--- config.mk ---
export PLATFORM = ihp-sg13g2
export DESIGN_NAME = bram_port_arbiter
export DESIGN_NICKNAME = d
export VERILOG_FILES = /design/src/rtl/openip_rr_arbiter.sv /design/src/rtl/bram_port_arbiter.sv
export SDC_FILE = /design/constraint.sdc
export NUM_CORES = 1
export LEC_CHECK = 0
export ABC_AREA = 1
export ABC_CLOCK_PERIOD_IN_PS = 800
export BUFFER_PORTS_ARGS = -buffer_cell sg13g2_buf_4
export CAP_MARGIN = 20
export CORE_ASPECT_RATIO = 0.75
export CORE_MARGIN = 20
export CORE_UTILIZATION = 43
export CTS_CLUSTER_DIAMETER = 120
export CTS_CLUSTER_SIZE = 8
export DETAILED_ROUTE_END_ITERATION = 12
export PLACE_DENSITY_LB_ADDON = 0.12
export SYNTH_ARGS = -nofsm -noshare
export SYNTH_HDL_FRONTEND = slang
export SYNTH_SLANG_ARGS = --single-unit
--- constraint.sdc ---
create_clock -name clk -period 0.8 [get_ports clk]
set_input_delay 0 -clock clk [delete_from_list [all_inputs] [get_ports clk]]
set_output_delay 0 -clock clk [all_outputs]
set_load 0.02 [all_outputs]
--- src/rtl/openip_rr_arbiter.sv ---
// Round-robin arbiter with a registered priority pointer.
// Ports:
//   clk, rst       clock, synchronous active-high reset (pointer -> 0)
//   i_req[N]       request vector
//   i_advance      grant was taken this cycle; pointer moves past the winner
//   o_grant[N]     one-hot grant (zero when no request)
//   o_grant_idx    index of the granted requester (0 when no request)
module openip_rr_arbiter #(
  parameter int N = 2,
  localparam int IW = (N > 1) ? $clog2(N) : 1
) (
  input  logic          clk,
  input  logic          rst,
  input  logic [N-1:0]  i_req,
  input  logic          i_advance,
  output logic [N-1:0]  o_grant,
  output logic [IW-1:0] o_grant_idx
);

  logic [IW-1:0] r_ptr;
  logic [N-1:0]  w_grant;
  logic [IW-1:0] w_idx;
  logic          w_found;

  // (p + k) mod N for p < N and k <= N
  function automatic logic [IW-1:0] wrap_add(input logic [IW-1:0] p, input int k);
    int s;
    s = int'(p) + k;
    if (s >= N) s = s - N;
    return IW'(s);
  endfunction

  always_comb begin
    w_grant = '0;
    w_idx   = '0;
    w_found = 1'b0;
    for (int k = 0; k < N; k++) begin
      if (!w_found && i_req[wrap_add(r_ptr, k)]) begin
        w_found                    = 1'b1;
        w_idx                      = wrap_add(r_ptr, k);
        w_grant[wrap_add(r_ptr, k)] = 1'b1;
      end
    end
  end

  always_ff @(posedge clk) begin
    if (rst) begin
      r_ptr <= '0;
    end else if (i_advance && w_found) begin
      r_ptr <= wrap_add(w_idx, 1);
    end
  end

  assign o_grant     = w_grant;
  assign o_grant_idx = w_idx;

endmodule

--- src/rtl/bram_port_arbiter.sv ---
// Shares one single-port BRAM (1-cycle read latency) between NUM_REQ
// requesters, one access per cycle, round-robin.
// Ports:
//   clk, rst                      clock, synchronous active-high reset
//   req_valid/req_ready[NUM_REQ]  request handshake (ready is the grant)
//   req_we/req_addr/req_wrdata    per-requester slices; req_we == 0 is a read
//   resp_valid/resp_ready         response handshake, one per accepted request
//   resp_rddata                   per-requester read data, stable while stalled
//   bram_*                        BRAM port
module bram_port_arbiter #(
  parameter int NUM_REQ    = 2,
  parameter int DATA_WIDTH = 64,
  parameter int ADDR_WIDTH = 12
) (
  input  logic                             clk,
  input  logic                             rst,
  input  logic [NUM_REQ-1:0]               req_valid,
  output logic [NUM_REQ-1:0]               req_ready,
  input  logic [NUM_REQ*DATA_WIDTH/8-1:0]  req_we,
  input  logic [NUM_REQ*ADDR_WIDTH-1:0]    req_addr,
  input  logic [NUM_REQ*DATA_WIDTH-1:0]    req_wrdata,
  output logic [NUM_REQ-1:0]               resp_valid,
  input  logic [NUM_REQ-1:0]               resp_ready,
  output logic [NUM_REQ*DATA_WIDTH-1:0]    resp_rddata,
  output logic                             bram_en,
  output logic [DATA_WIDTH/8-1:0]          bram_we,
  output logic [ADDR_WIDTH-1:0]            bram_addr,
  output logic [DATA_WIDTH-1:0]            bram_wrdata,
  input  logic [DATA_WIDTH-1:0]            bram_rddata
);

  localparam int STRB_WIDTH = DATA_WIDTH / 8;
  localparam int IDX_WIDTH  = (NUM_REQ > 1) ? $clog2(NUM_REQ) : 1;

  if (DATA_WIDTH % 8 != 0) begin : g_bad_width
    $fatal(1, "bram_port_arbiter: DATA_WIDTH must be a multiple of 8");
  end
  if (NUM_REQ < 2) begin : g_bad_num
    $fatal(1, "bram_port_arbiter: NUM_REQ must be at least 2");
  end

  logic [NUM_REQ-1:0]    r_resp_valid;
  logic [NUM_REQ-1:0]    r_latched;
  logic [DATA_WIDTH-1:0] r_hold [NUM_REQ];

  logic [NUM_REQ-1:0]    w_elig;
  logic [NUM_REQ-1:0]    w_grant;
  logic [IDX_WIDTH-1:0]  w_idx;
  logic                  w_bram_en;

  // Eligibility is masked during reset so no access is issued and no
  // response can be set up while the block is being cleared.
  assign w_elig = req_valid & (~r_resp_valid | resp_ready) & {NUM_REQ{~rst}};

  openip_rr_arbiter #(.N(NUM_REQ)) u_rr (
    .clk         (clk),
    .rst         (rst),
    .i_req       (w_elig),
    .i_advance   (w_bram_en),
    .o_grant     (w_grant),
    .o_grant_idx (w_idx)
  );

  assign w_bram_en   = |w_grant;
  assign req_ready   = w_grant;
  assign bram_en     = w_bram_en;
  assign bram_we     = w_bram_en ? req_we[w_idx*STRB_WIDTH +: STRB_WIDTH] : '0;
  assign bram_addr   = req_addr[w_idx*ADDR_WIDTH +: ADDR_WIDTH];
  assign bram_wrdata = req_wrdata[w_idx*DATA_WIDTH +: DATA_WIDTH];

  // A read in flight when reset lands must never surface as a response.
  assign resp_valid = r_resp_valid & {NUM_REQ{~rst}};

  always_ff @(posedge clk) begin
    if (rst) begin
      r_resp_valid <= '0;
      r_latched    <= '0;
    end else begin
      for (int i = 0; i < NUM_REQ; i++) begin
        if (w_grant[i]) begin
          // set wins over a simultaneous consume; new data is pass-through
          r_resp_valid[i] <= 1'b1;
          r_latched[i]    <= 1'b0;
        end else if (r_resp_valid[i] && resp_ready[i]) begin
          r_resp_valid[i] <= 1'b0;
          r_latched[i]    <= 1'b0;
        end else if (r_resp_valid[i] && !r_latched[i]) begin
          r_latched[i]    <= 1'b1;
        end
      end
    end
  end

  // Capture the BRAM output in the first stalled response cycle, before
  // another requester's access overwrites it.
  always_ff @(posedge clk) begin
    for (int i = 0; i < NUM_REQ; i++) begin
      if (r_resp_valid[i] && !r_latched[i] && !resp_ready[i]) begin
        r_hold[i] <= bram_rddata;
      end
    end
  end

  for (genvar g = 0; g < NUM_REQ; g++) begin : g_resp
    assign resp_rddata[g*DATA_WIDTH +: DATA_WIDTH] = r_latched[g] ? r_hold[g] : bram_rddata;
  end

endmodule

Word level (Yosys, flattened, before mapping) --
Memory sizes are Yosys's and may differ from the RTL's. Cells that the tools add are included.
Operators by class: shift operators 3, $lt $le $gt $ge 9, multiply operators 1, bitwise operators 7, add/sub/neg operators 5, multiplexer cells 30, reductions and logical operators 20
Operators by type and width (number):
- 64-bit 2-to-1 mux | 2
- 128-bit by 8-bit variable part select with 64-bit output | 1
- 24-bit by 6-bit variable part select with 12-bit output | 1
- 1-bit 2-to-1 mux | 23
- 16-bit by 5-bit variable part select with 8-bit output | 1
- 1-bit logical AND | 10
- 1-bit by 2-bit < comparator with 1-bit output (second input constant) | 4
- 8-bit 2-to-1 mux | 1
- 2-bit AND | 3
- 3-bit OR reduction | 2
- 1-bit zero test | 5
- 1-bit by 1-bit adder with 2-bit output (second input constant) | 2
- 2-bit greater-or-equal comparator (second input constant) | 2
- 2-bit 2-to-1 mux | 2
- 2-bit bitwise OR | 2
- 2-bit nonzero test | 2
- 1-bit by 2-bit multiplier with 3-bit output (second input constant) | 1
- 1-bit subtractor (second input constant) | 3
- 1-bit demux with 1-bit select | 2
- 1-bit greater-or-equal comparator (second input constant) | 2
- 1-bit by 2-bit greater-or-equal comparator with 1-bit output (second input constant) | 1
- 2-bit NOT | 1
- 2-bit OR reduction | 1
- 1-bit NOT | 1
Storage, ports and cells: bits in registers 5, RAM bits 128, memories kept 1, word-level logic and storage cells 81
Memories:
- r_hold | depth 2, bits a word 64, rd ports 2, clocked after Yosys merged registers in 0, write ports 2, line bram_port_arbiter.sv:44 | logic [DATA_WIDTH-1:0] r_hold [NUM_REQ];

Longest topological paths before layout --
Gate-level depths: netlist of run 1.
word-level depth 18, depth in mapped cells 10, depth with buffers taken out 6

Modules after synthesis --
A second synthesis of run 1 with hierarchy kept.
Unflattened totals: cells, all modules 1061, area total of the unflattened synthesis 16420.3 µm²
Modules (own cells, without submodules):
- bram_port_arbiter | sequential area each 6466.5 µm², cells an instance 1049, times used 1, area an instance 16284.2 µm²
- openip_rr_arbiter | sequential area each 49.0 µm², cells an instance 12, times used 1, area an instance 136.1 µm²

Worst setup path after synthesis of run 1 --
OpenSTA, ideal clock, no wires.
path kind register to register, start reg r_resp_valid[1], end reg r_latched[1], path buffers 2, path slack -0.048 ns, library setup time 0.121 ns, period minus slack after synthesis 0.848 ns, data arrival time 0.727 ns, data required time 0.679 ns, cell stages (with the launch flop) 9, path through dfrbpq_1 > inv_1 > nor2_2 > nor3_2 > nand2_1 > buf_4 > buf_8 > inv_1 > nor2_1
Between the ends: word-level cells in the longest chain between the ends 11
Ends and longest elaborated chain:
- start: declaration | line bram_port_arbiter.sv:42 | logic [NUM_REQ-1:0] r_resp_valid;
- start signal: assignment | line bram_port_arbiter.sv:76 | r_resp_valid <= '0;
- start signal: indexed assignment | line bram_port_arbiter.sv:82 | r_resp_valid[i] <= 1'b1;
- start signal: indexed assignment | line bram_port_arbiter.sv:85 | r_resp_valid[i] <= 1'b0;
- 2-bit NOT (*) | line bram_port_arbiter.sv:53 | assign w_elig = req_valid & (~r_resp_valid | resp_ready) & {NUM_REQ{~rst}};
- 2-bit bitwise OR (*) | line bram_port_arbiter.sv:53
- 2-bit AND (*) (2 in series) | line bram_port_arbiter.sv:53
- 1-bit 2-to-1 mux (not written as such) (2 in series) | line openip_rr_arbiter.sv:38 | if (!w_found && i_req[wrap_add(r_ptr, k)]) begin
- 1-bit 2-to-1 mux | line openip_rr_arbiter.sv:38
- 1-bit zero test | line openip_rr_arbiter.sv:38
- 1-bit logical AND | line openip_rr_arbiter.sv:38
- 2-bit 2-to-1 mux (*) | line openip_rr_arbiter.sv:38
- via req_ready[1] | line bram_port_arbiter.sv:18 | output logic [NUM_REQ-1:0] req_ready,
- 3-bit OR reduction (no source line) (*)
- end signal: assignment | line bram_port_arbiter.sv:77 | r_latched <= '0;
- end signal: indexed assignment | line bram_port_arbiter.sv:83 | r_latched[i] <= 1'b0;
- end signal: indexed assignment | line bram_port_arbiter.sv:86 | r_latched[i] <= 1'b0;
- end: declaration | line bram_port_arbiter.sv:43 | logic [NUM_REQ-1:0] r_latched;
The timed path passes the listed nets; every way through them passes the cells marked *. The select of a mux whose other input is x is not followed. A chain may end at the register's enable or synchronous reset.

Final worst setup path of run 1 --
start reg r_resp_valid[1], end out bram_wrdata[31]
Between the ends: word-level cells in the longest chain between the ends 11
Ends and longest elaborated chain:
- 2-bit NOT (*) | line bram_port_arbiter.sv:53
- 2-bit bitwise OR (*) | line bram_port_arbiter.sv:53
- 2-bit AND (*) (2 in series) | line bram_port_arbiter.sv:53
- 1-bit 2-to-1 mux (not written as such) (2 in series) | line openip_rr_arbiter.sv:38
- 1-bit 2-to-1 mux | line openip_rr_arbiter.sv:38
- 1-bit zero test | line openip_rr_arbiter.sv:38
- 1-bit logical AND | line openip_rr_arbiter.sv:38
- 1-bit 2-to-1 mux (*) | line openip_rr_arbiter.sv:38
- 128-bit by 8-bit variable part select with 64-bit output (*) | line bram_port_arbiter.sv:69 | assign bram_wrdata = req_wrdata[w_idx*DATA_WIDTH +: DATA_WIDTH];
- end: declaration | line bram_port_arbiter.sv:28 | output logic [DATA_WIDTH-1:0] bram_wrdata,
Every way passes the cells marked *; elsewhere a longest branch is shown, timed or not. The select of a mux whose other input is x is not followed.

==> flow_summary.ini, run 1 <==
[power_and_ir_drop]
p_per_area_mw_per_mm2 = 919.2
p_leak_nw = 602.6
vdd_drop_max_uv = 14680

[layout]
antenna_cells = 0
fin_cells = 1933
nFillCells = 459
seqCellArea_mm2 = 0.006519
nets = 2168
mostFrequentLayoutCell = buf_4
area_growth_pct = 114.5
layout-drive-gt1-share_pct = 45.84
multi_input_area_mm2 = 0.007123
final_cell_area_mm2 = 0.03020
final_cell_mix = buf_4 (401), o21ai_1 (261), nand2_1 (223)

[sta]
hold_ws_ns = -0.02771
period_share_pct = 184.5
setup_slack_ns = -0.6756
slew_viol_final = 0
max_freq_mhz = 677.7
rsz0062_at_grt = true
worst_pin_slew_ns = 0.2130
period_minus_slack_ns = 1.476
slew_headroom_pct = 91.51
fin_setup_tns_ns = -117.01
drv_fanout = 1
hold_viol_final = 2
setup_viol_count_final = 350
fin_skew_ns = 0.02305

[floorplan]
core-area_mm2 = 0.03157
pin_count = 455
tap-cell-count = 0
die_height_um = 196.7
dieArea_mm2 = 0.04898
initial_utilization_pct = 44.60
rows = 40
dieWidth_um = 249.0

[clock_network]
ctsLongestPathBuffers = 3
clock-root-buffer = buf_8
cts_sinks = 133
holdBufCountCts = 66
htree_levels = 5
numCtsBuffers = 49
clk_latency_ns = 0.38
cts_tree = built
clk_pin_slew_ns = 0.02

[worst_setup_path]
r2r_setup_slack_ns = -0.31
crit_type = register to primary output
cp-start-kind = register
end_kind = primary output
r2r-start = r_resp_valid[1]$_SDFFE_PP0P_
r2r-end = r_hold[0][87]$_DFFE_PP_
crit_fanout = 5
required_ns = 0.80
crit_arrival_ns = 1.48
rr_worst_depth = 8

[detailed_routing]
drt_iter0_markers = 1724
wl_metal2_um = 38840
route.metal3.wl_um = 30660
route.vias.total = 12970
wirelength_um = 79790
via_per_inst = 6.710
dr_wl_metal4_um = 9916
drc = 0
wl_per_cell_um = 41.28
ant_nets = 0
drtPass1Iterations = 5

[synth]
syn_inst = 1087
syn_area_mm2 = 0.01408
synth_top_area_share_pct = 46.27
synth_top_area_cell = dfrbpq_1
synth.yosys.seq_area_share_pct = 46.27
ys_types = 15
syn_avg_cell_area_um2 = 12.95
synthTopCellsByArea = dfrbpq_1 (46%), nand2_1 (22%), o21ai_1 (17%)
synth_seq_cells = 133
yosysWarnings = 1

[grt]
gr-total-overflow = 0
grt_pass1_wl_um = 90680
antenna_found_initial = 0
grt_max_degree = 17
grt_pass1_vias = 11160
grt_usage_pct = 16.58

[placement]
pre_cts_slack_ns = -0.4178
port-buffer-count = 454
hpwl_um = 43670
placed_area_mm2 = 0.02312
place_inst = 1776
place.gp.congestion = 0.7233

[hold_path]
min_from = resp_ready[1]
hold_end = r_resp_valid[1]$_SDFFE_PP0P_
holdPathStages = 5
hold_class = input port to register

[outcome]
violations = negative hold slack, max-fanout violations, negative setup slack
outcome = complete, but fails checks

[job]
drv_cap = 0
-- registers in the layout, indices dropped and copies added (netlist names) --
| register | flops |
|---|---|
| r_hold | 128 |
| r_resp_valid | 2 |
| u_rr.r_ptr | 1 |
| r_latched | 2 |
-- cells in the mapped netlist, drive strengths merged --
| library cell | n |
|---|---|
| a21oi | 1 |
| nor3 | 2 |
| buf | 88 |
| dfrbpq | 133 |
| nor2 | 8 |
| tiehi | 1 |
| o21ai | 261 |
| nand3 | 94 |
| inv | 76 |
| nand2 | 423 |
-- what timing repair did --
item                                   in CTS  in global routing
gates resized for setup                   232                296
endpoints found under the hold margin     132                  2
setup buffers                              14                 33
setup endpoints to repair                 348                350
pin swaps                                 140                 92
-- worst max path at each step --
stage | startpoint | to | slack, ns | cells past startpoint
after detailed placement | r_resp_valid[1]$_SDFFE_PP0P_ | bram_wrdata[62] | -0.42 | 10
after floorplan | r_resp_valid[1]$_SDFFE_PP0P_ | r_hold[0][127]$_DFFE_PP_ | -0.009 | 6
after global routing | r_resp_valid[1]$_SDFFE_PP0P_ | bram_wrdata[31] | -0.73 | 9
final | r_resp_valid[1]$_SDFFE_PP0P_ | bram_wrdata[31] | -0.68 | 9
after global placement | r_resp_valid[0]$_SDFFE_PP0P_ | bram_wrdata[21] | -0.16 | 7
after CTS | r_resp_valid[1]$_SDFFE_PP0P_ | bram_wrdata[34] | -0.56 | 10
-- report_power, final --
part           internal [W]  switching, W
clock network       0.00594       0.00275
registers            0.0112      0.000904
logic               0.00357       0.00342
total                0.0207       0.00708
-- routing by layer --
layer	vias to the layer above	part of all wire, %	GRT usage, %
Metal5	-	0.47	0.04948
Metal4	50	12	2.014
Metal3	1255	38	24.31
Metal2	6466	49	42.11
Metal1	5200	-	-
-- layout make-up --
class | instances | share of cell area [%]
Clock inverter | 5 | 0.09012
Timing Repair Buffer | 748 | 45.14
Inverter | 76 | 1.424
Tie cell | 133 | 3.196
Multi-Input combinational cell | 789 | 23.59
Clock buffer | 49 | 4.980
Sequential cell | 133 | 21.59
-- stage by stage --
step	util [%]	hold WS (ns)	power, W
floorplan	-	0.1033	0.01380
global placement	73.16	0.1594	0.01634
detailed placement	73.22	0.1668	0.01652
CTS	87.60	-0.07267	0.02586
global route	95.66	-0.009725	0.02839
finish	95.66	-0.02771	0.02776
-- kinds of logic (layout without fill, tap and decap cells) --
logic type | after synthesis | after routing | share of synthesized area [%]
AND/OR/NAND/NOR | 527 | 527 | 28.55
AO/OA/AOI/OAI | 262 | 262 | 16.88
buffers and inverters | 164 | 878 | 8.246
flip-flops | 133 | 133 | 46.27
other | 1 | 133 | 0.05154
-- worst max-delay path: stages (launching register included) --
cell and delay (ns):
dfrbpq_1 0.18, inv_2 0.04, nor2_2 0.04, nor3_2 0.15
nand2_2 0.16, buf_4 0.13, buf_2 0.10, nand2_1 0.06
nand2_1 0.12, buf_8 0.12
(Power assumes the default switching activity.)
==> inputs of run 2 (changes only) <==
- CORE_UTILIZATION: 43 -> 45
- SYNTH_HIERARCHICAL: unset -> 1
==> run 2 against run 1 <==
  * The run still ends with negative hold slack, max-fanout violations, negative setup slack unresolved
  * Area after synthesis increased by 17%
  * Clock power fell by 2.5%
  * First-iteration DRC count down 67%
  * Flip-flop and latch count did not move
  * Clock-buffer cell count did not move
  * Global-route usage is 2.9 points lower
  * Hold slack got worse by 0.0017 ns
  * Design area increased by 3.2%
  * Register-to-register slack about the same
  * Synthesized cell count is 2.4% lower
  * Largest power group unchanged
  * Highest routed layer unchanged
==> flow_summary.ini, run 2 <==
[outcome]
outcome = complete, but fails checks
violations = negative hold slack, max-fanout violations, negative setup slack

[sta]
fin_skew_ns = 0.01390
max_freq_mhz = 724.9
slew_headroom_pct = 93.04
worst_pin_slew_ns = 0.1746
setup_viol_count_final = 350
drv_fanout = 1
rsz0062_at_grt = true
slew_viol_final = 0
period_minus_slack_ns = 1.379
setup_slack_ns = -0.5794
hold_viol_final = 2
hold_ws_ns = -0.02939
period_share_pct = 172.4

[clock_network]
holdBufCountCts = 66
clk_pin_slew_ns = 0.02
numCtsBuffers = 49
ctsLongestPathBuffers = 3
clock-root-buffer = buf_8
clk_latency_ns = 0.37
cts_sinks = 133
htree_levels = 5
cts_tree = built

[detailed_routing]
drc = 0
wl_metal2_um = 34870
drt_iter0_markers = 568
route.metal3.wl_um = 26020
wl_per_cell_um = 33.30
routed.top_layer = Metal5
ant_nets = 0
dr_wl_metal4_um = 2555
wirelength_um = 63780
drtPass1Iterations = 4
route.vias.total = 10500
via_per_inst = 5.483

[placement]
place.gp.congestion = 0.7069
hpwl_um = 46420
place_inst = 1766
port-buffer-count = 454

[power_and_ir_drop]
p_per_area_mw_per_mm2 = 844.3
p_leak_nw = 752.3
finalPower_w = 0.02632
vdd_drop_max_uv = 29760

[worst_setup_path]
crit_arrival_ns = 1.38
cp_common_cell = buf_8
crit_chain = nand2_2 -> and3_1 -> inv_2 -> a21oi_2 -> buf_8 -> buf_1 -> buf_8 -> mux2_2 -> buf_4
cp_slowest_cell = dfrbpq_2
cp_top_family = buffers and inverters
crit_type = register to primary output
crit_start = r_resp_valid[1]$_SDFFE_PP0P_
path_buf_inv = 5
crit_fanout = 6
cp-start-kind = register
r2r-start = r_resp_valid[1]$_SDFFE_PP0P_
end_kind = primary output
required_ns = 0.80
slowest_delay_ns = 0.18

[grt]
grt_max_degree = 17
grt_pass1_vias = 10530
grt_pass1_wl_um = 82090
grt_usage_pct = 13.69
gr-total-overflow = 0
antenna_found_initial = 0

[layout]
largest_reg_flops = 128
fin_cells = 1915
layout-drive-gt1-share_pct = 58.28
reg.largest.list = r_hold (128), r_latched (2), r_resp_valid (2)
nets = 2150
final_cell_mix = buf_4 (442), nand2_2 (321), buf_8 (141)
antenna_cells = 0
largest-register = r_hold
mostFrequentLayoutCell = buf_4
area_growth_pct = 89.83

[floorplan]
dieArea_mm2 = 0.05353
dieWidth_um = 260.6
core-area_mm2 = 0.03581
initial_utilization_pct = 45.85
rows = 43
tap-cell-count = 0
die_height_um = 205.4
pin_count = 455

[synth]
synth_top_area_cell = dfrbpq_1
syn_inst = 1061
post-synth-top-count-cell = nand2_2
synth_top_area_share_pct = 39.68
synthTopCellsByCount = nand2_2 (240), nand2_1 (168), dfrbpq_1 (133)
synth.yosys.seq_area_share_pct = 39.68
yosysWarnings = 4
synthTopCellsByArea = dfrbpq_1 (40%), nand2_2 (16%), mux2_1 (8.4%)
ys_types = 20
syn_area_mm2 = 0.01642
ys.flop_type = dfrbpq_1
synth_seq_cells = 133
syn_avg_cell_area_um2 = 15.48

[hold_path]
min_from = resp_ready[0]
hold_class = input port to register

[job]
drv_cap = 0
run 2: where the power goes:
group / switching, W / total [W] / internal [W]
registers: 0.000858 / 0.0120 / 0.0111
logic: 0.00253 / 0.00588 / 0.00335
clock network: 0.00255 / 0.00848 / 0.00594
total: 0.00593 / 0.0263 / 0.0204
run 2: worst register-to-register path, stage by stage (launching register included):
cell      delay [ns]
dfrbpq_2        0.18
nand2_2         0.03
and3_1          0.12
inv_2           0.03
a21oi_2         0.07
buf_8           0.11
buf_16          0.09
nor2_2          0.06
inv_4           0.04
buf_8           0.07
nand3_1         0.11
a21oi_2         0.09
run 2: path summary, 6_finish.rpt:
check / end / slack, ns / cells past startpoint
hold / removal: r_latched[0]$_SDFFE_PP0P_ / -0.03 / 5
hold reg to reg: r_hold[0][84]$_DFFE_PP_ / 0.29 / 2
setup reg to reg: u_rr/r_ptr$_SDFFE_PP0P_ / -0.32 / 11
setup / recovery: bram_wrdata[31] / -0.58 / 9
run 2: cells by family after synthesis:
group,after synthesis,synth area share (%)
compound gates,143,7.901
buf+inv,161,12.92
flops,133,39.68
mux,76,8.398
other cells,2,0.08840
simple gates,546,31.02
run 2: per-layer routing:
| metal | vias to the layer above | GRT usage, % |
|---|---|---|
| Metal5 | - | 0.2936 |
| Metal3 | 303 | 21.74 |
| Metal2 | 5037 | 33.51 |
| Metal4 | 16 | 0.5815 |
| Metal1 | 5143 | - |
run 2: repair_timing:
| item | 4_1_cts | 5_1_grt |
|---|---|---|
| pin swaps | 37 | 101 |
| endpoints found under the hold margin | 133 | 2 |
| setup buffers | 9 | 22 |
| setup endpoints to repair | 350 | 350 |
| resized for setup | 103 | 235 |
run 2: stage by stage:
stage / hold WS (ns) / utilization, % / area (um2) / worst slack [ns] / setup TNS, ns
floorplan: 0.05268 / - / 17580 / -0.1893 / -15.20
global placement: 0.1865 / 70.23 / 25150 / -0.2497 / -35.53
detailed placement: 0.1903 / 70.29 / 25170 / -0.2595 / -40.80
CTS: -0.05535 / 80.47 / 28820 / -0.5671 / -109.95
global route: -0.01884 / 87.04 / 31170 / -0.6366 / -119.35
finish: -0.02939 / 87.04 / 31170 / -0.5794 / -103.10
run 2: area by class of cell:
| type | instances | area [um2] |
|---|---|---|
| clock buffer | 49 | 1504 |
| clock inverter | 5 | 27.22 |
| fill | 1056 | 4639 |
| inverter | 78 | 469.9 |
| multi-input combinational | 765 | 8279 |
| sequential | 133 | 6523 |
| tie | 133 | 965.3 |
| timing repair buffer | 752 | 13400 |
==> inputs of run 3 (changes only) <==
- BUFFER_PORTS_ARGS: -buffer_cell sg13g2_buf_4 -> -buffer_cell sg13g2_buf_2
- CORE_MARGIN: 20 -> 35
==> run 3 against run 2 <==
  * The run still ends with negative hold slack, max-fanout violations, negative setup slack unresolved
  * Total power down 1.5%
  * Routed wire length is 8.4% higher
  * Critical endpoint is now bram_wrdata[10]
  * Cell count fell by 0.52%
  * Via count is 1.8% higher
  * Sequential power hardly changed
==> flow_summary.ini, run 3 (synthesis results as in run 2) <==
[worst_setup_path]
cp-start-kind = register
r2r-start = r_resp_valid[0]$_SDFFE_PP0P_
crit_start = r_resp_valid[1]$_SDFFE_PP0P_
crit_arrival_ns = 1.41
crit_type = register to primary output
r2r_setup_slack_ns = -0.24
required_ns = 0.80
end_kind = primary output
crit_fanout = 8

[layout]
layout-drive-gt1-share_pct = 58.43
mostFrequentLayoutCell = buf_2
nets = 2139
antenna_cells = 0
largest-register = r_hold
final_cell_area_mm2 = 0.02899
final_cell_mix = buf_2 (402), nand2_2 (339), buf_8 (141)
largest_reg_flops = 128
reg.largest.list = r_hold (128), r_latched (2), r_resp_valid (2)
area_growth_pct = 76.56

[clock_network]
htree_levels = 5
numCtsBuffers = 49
holdBufCountCts = 66
clock-root-buffer = buf_8
ctsLongestPathBuffers = 3
cts_sinks = 133
cts_tree = built
clk_pin_slew_ns = 0.03
clk_latency_ns = 0.38

[outcome]
outcome = complete, but fails checks
violations = negative hold slack, max-fanout violations, negative setup slack

[placement]
port-buffer-count = 454
hpwl_um = 52260
pre_cts_slack_ns = -0.3157
placed_area_mm2 = 0.02242
place.gp.congestion = 0.7695

[detailed_routing]
via_per_inst = 5.612
drtPass1Iterations = 5
drt_iter0_markers = 697
drc = 0
wl_per_cell_um = 36.28
route.vias.total = 10690
ant_nets = 0
wirelength_um = 69100

[sta]
max_freq_mhz = 711.1
slew_viol_final = 0
period_share_pct = 175.8
setup_slack_ns = -0.6062
setup_viol_count_final = 349
worst_pin_slew_ns = 0.1802
fin_skew_ns = 0.01907
rsz0062_at_grt = true
drv_fanout = 1
hold_viol_final = 2
fin_setup_tns_ns = -101.16
period_minus_slack_ns = 1.406
slew_headroom_pct = 92.81
hold_ws_ns = -0.05202

[grt]
grt_pass1_wl_um = 93180
grt_usage_pct = 12.45
gr-total-overflow = 0
antenna_found_initial = 0
grt_max_degree = 17
grt_pass1_vias = 10800

[floorplan]
core-area_mm2 = 0.03581
die_height_um = 235.4
rows = 43
dieWidth_um = 290.6
initial_utilization_pct = 45.85
pin_count = 455
tap-cell-count = 0
dieArea_mm2 = 0.06841

[power_and_ir_drop]
p_leak_nw = 821.1
finalPower_w = 0.02591
p_per_area_mw_per_mm2 = 893.8
vdd_drop_max_uv = 40550

[hold_path]
hold_class = input port to register
min_from = resp_ready[0]

[job]
drv_cap = 0
-- run 3: final cells by class --
cell class	count	area, um2
tie cells	133	965.3
repair buffers	741	11180
clock buffers	50	1511
fillers	1246	6819
multi-input cells	765	8314
inverters	78	473.6
flip-flops and latches	133	6523
clock inverters	5	27.22
-- run 3: worst paths after layout --
path                                                endpoint  depth (start not counted)
worst max-delay path                         bram_wrdata[10]                         10
worst min-delay path            r_resp_valid[0]$_SDFFE_PP0P_                          5
worst min register to register       r_hold[0][44]$_DFFE_PP_                          2
worst max register to register       u_rr/r_ptr$_SDFFE_PP0P_                         10
-- run 3: layer usage --
| metal | vias to the layer above | GRT usage [%] | wire length (um) |
|---|---|---|---|
| Metal4 | 26 | 1.017 | 4759 |
| Metal5 | - | 0.2437 | 507 |
| Metal3 | 498 | 18.27 | 26910 |
| Metal2 | 5044 | 31.82 | 36920 |
| Metal1 | 5123 | - | - |
-- run 3: worst max-delay path: stages (launching register included) --
cell and delay, ns:
dfrbpq_2 0.18, nand2_2 0.03, and3_1 0.12, inv_2 0.03, a21oi_2 0.07, buf_8 0.10
buf_16 0.08, buf_16 0.07, buf_16 0.07, mux2_2 0.19, buf_8 0.09
-- run 3: timing repair --
action	4_1_cts	5_1_grt
gates cloned	0	0
gates resized for setup	312	114
setup buffers	22	29
hold endpoints to repair	133	2
pin swaps	101	32
endpoints found under the setup margin	349	350
-- run 3: report_power, final --
part | internal (W) | switching, W
clock network | 0.00595 | 0.00255
registers | 0.0111 | 0.000876
logic | 0.00293 | 0.00251
total | 0.0200 | 0.00593
-- run 3: per-stage QoR --
step	util, %	cells
final	80.96	1905
after global routing	80.96	1905
after CTS	78.26	1888
after detailed placement	62.62	1745
after global placement	62.58	1743
after floorplan	-	1192
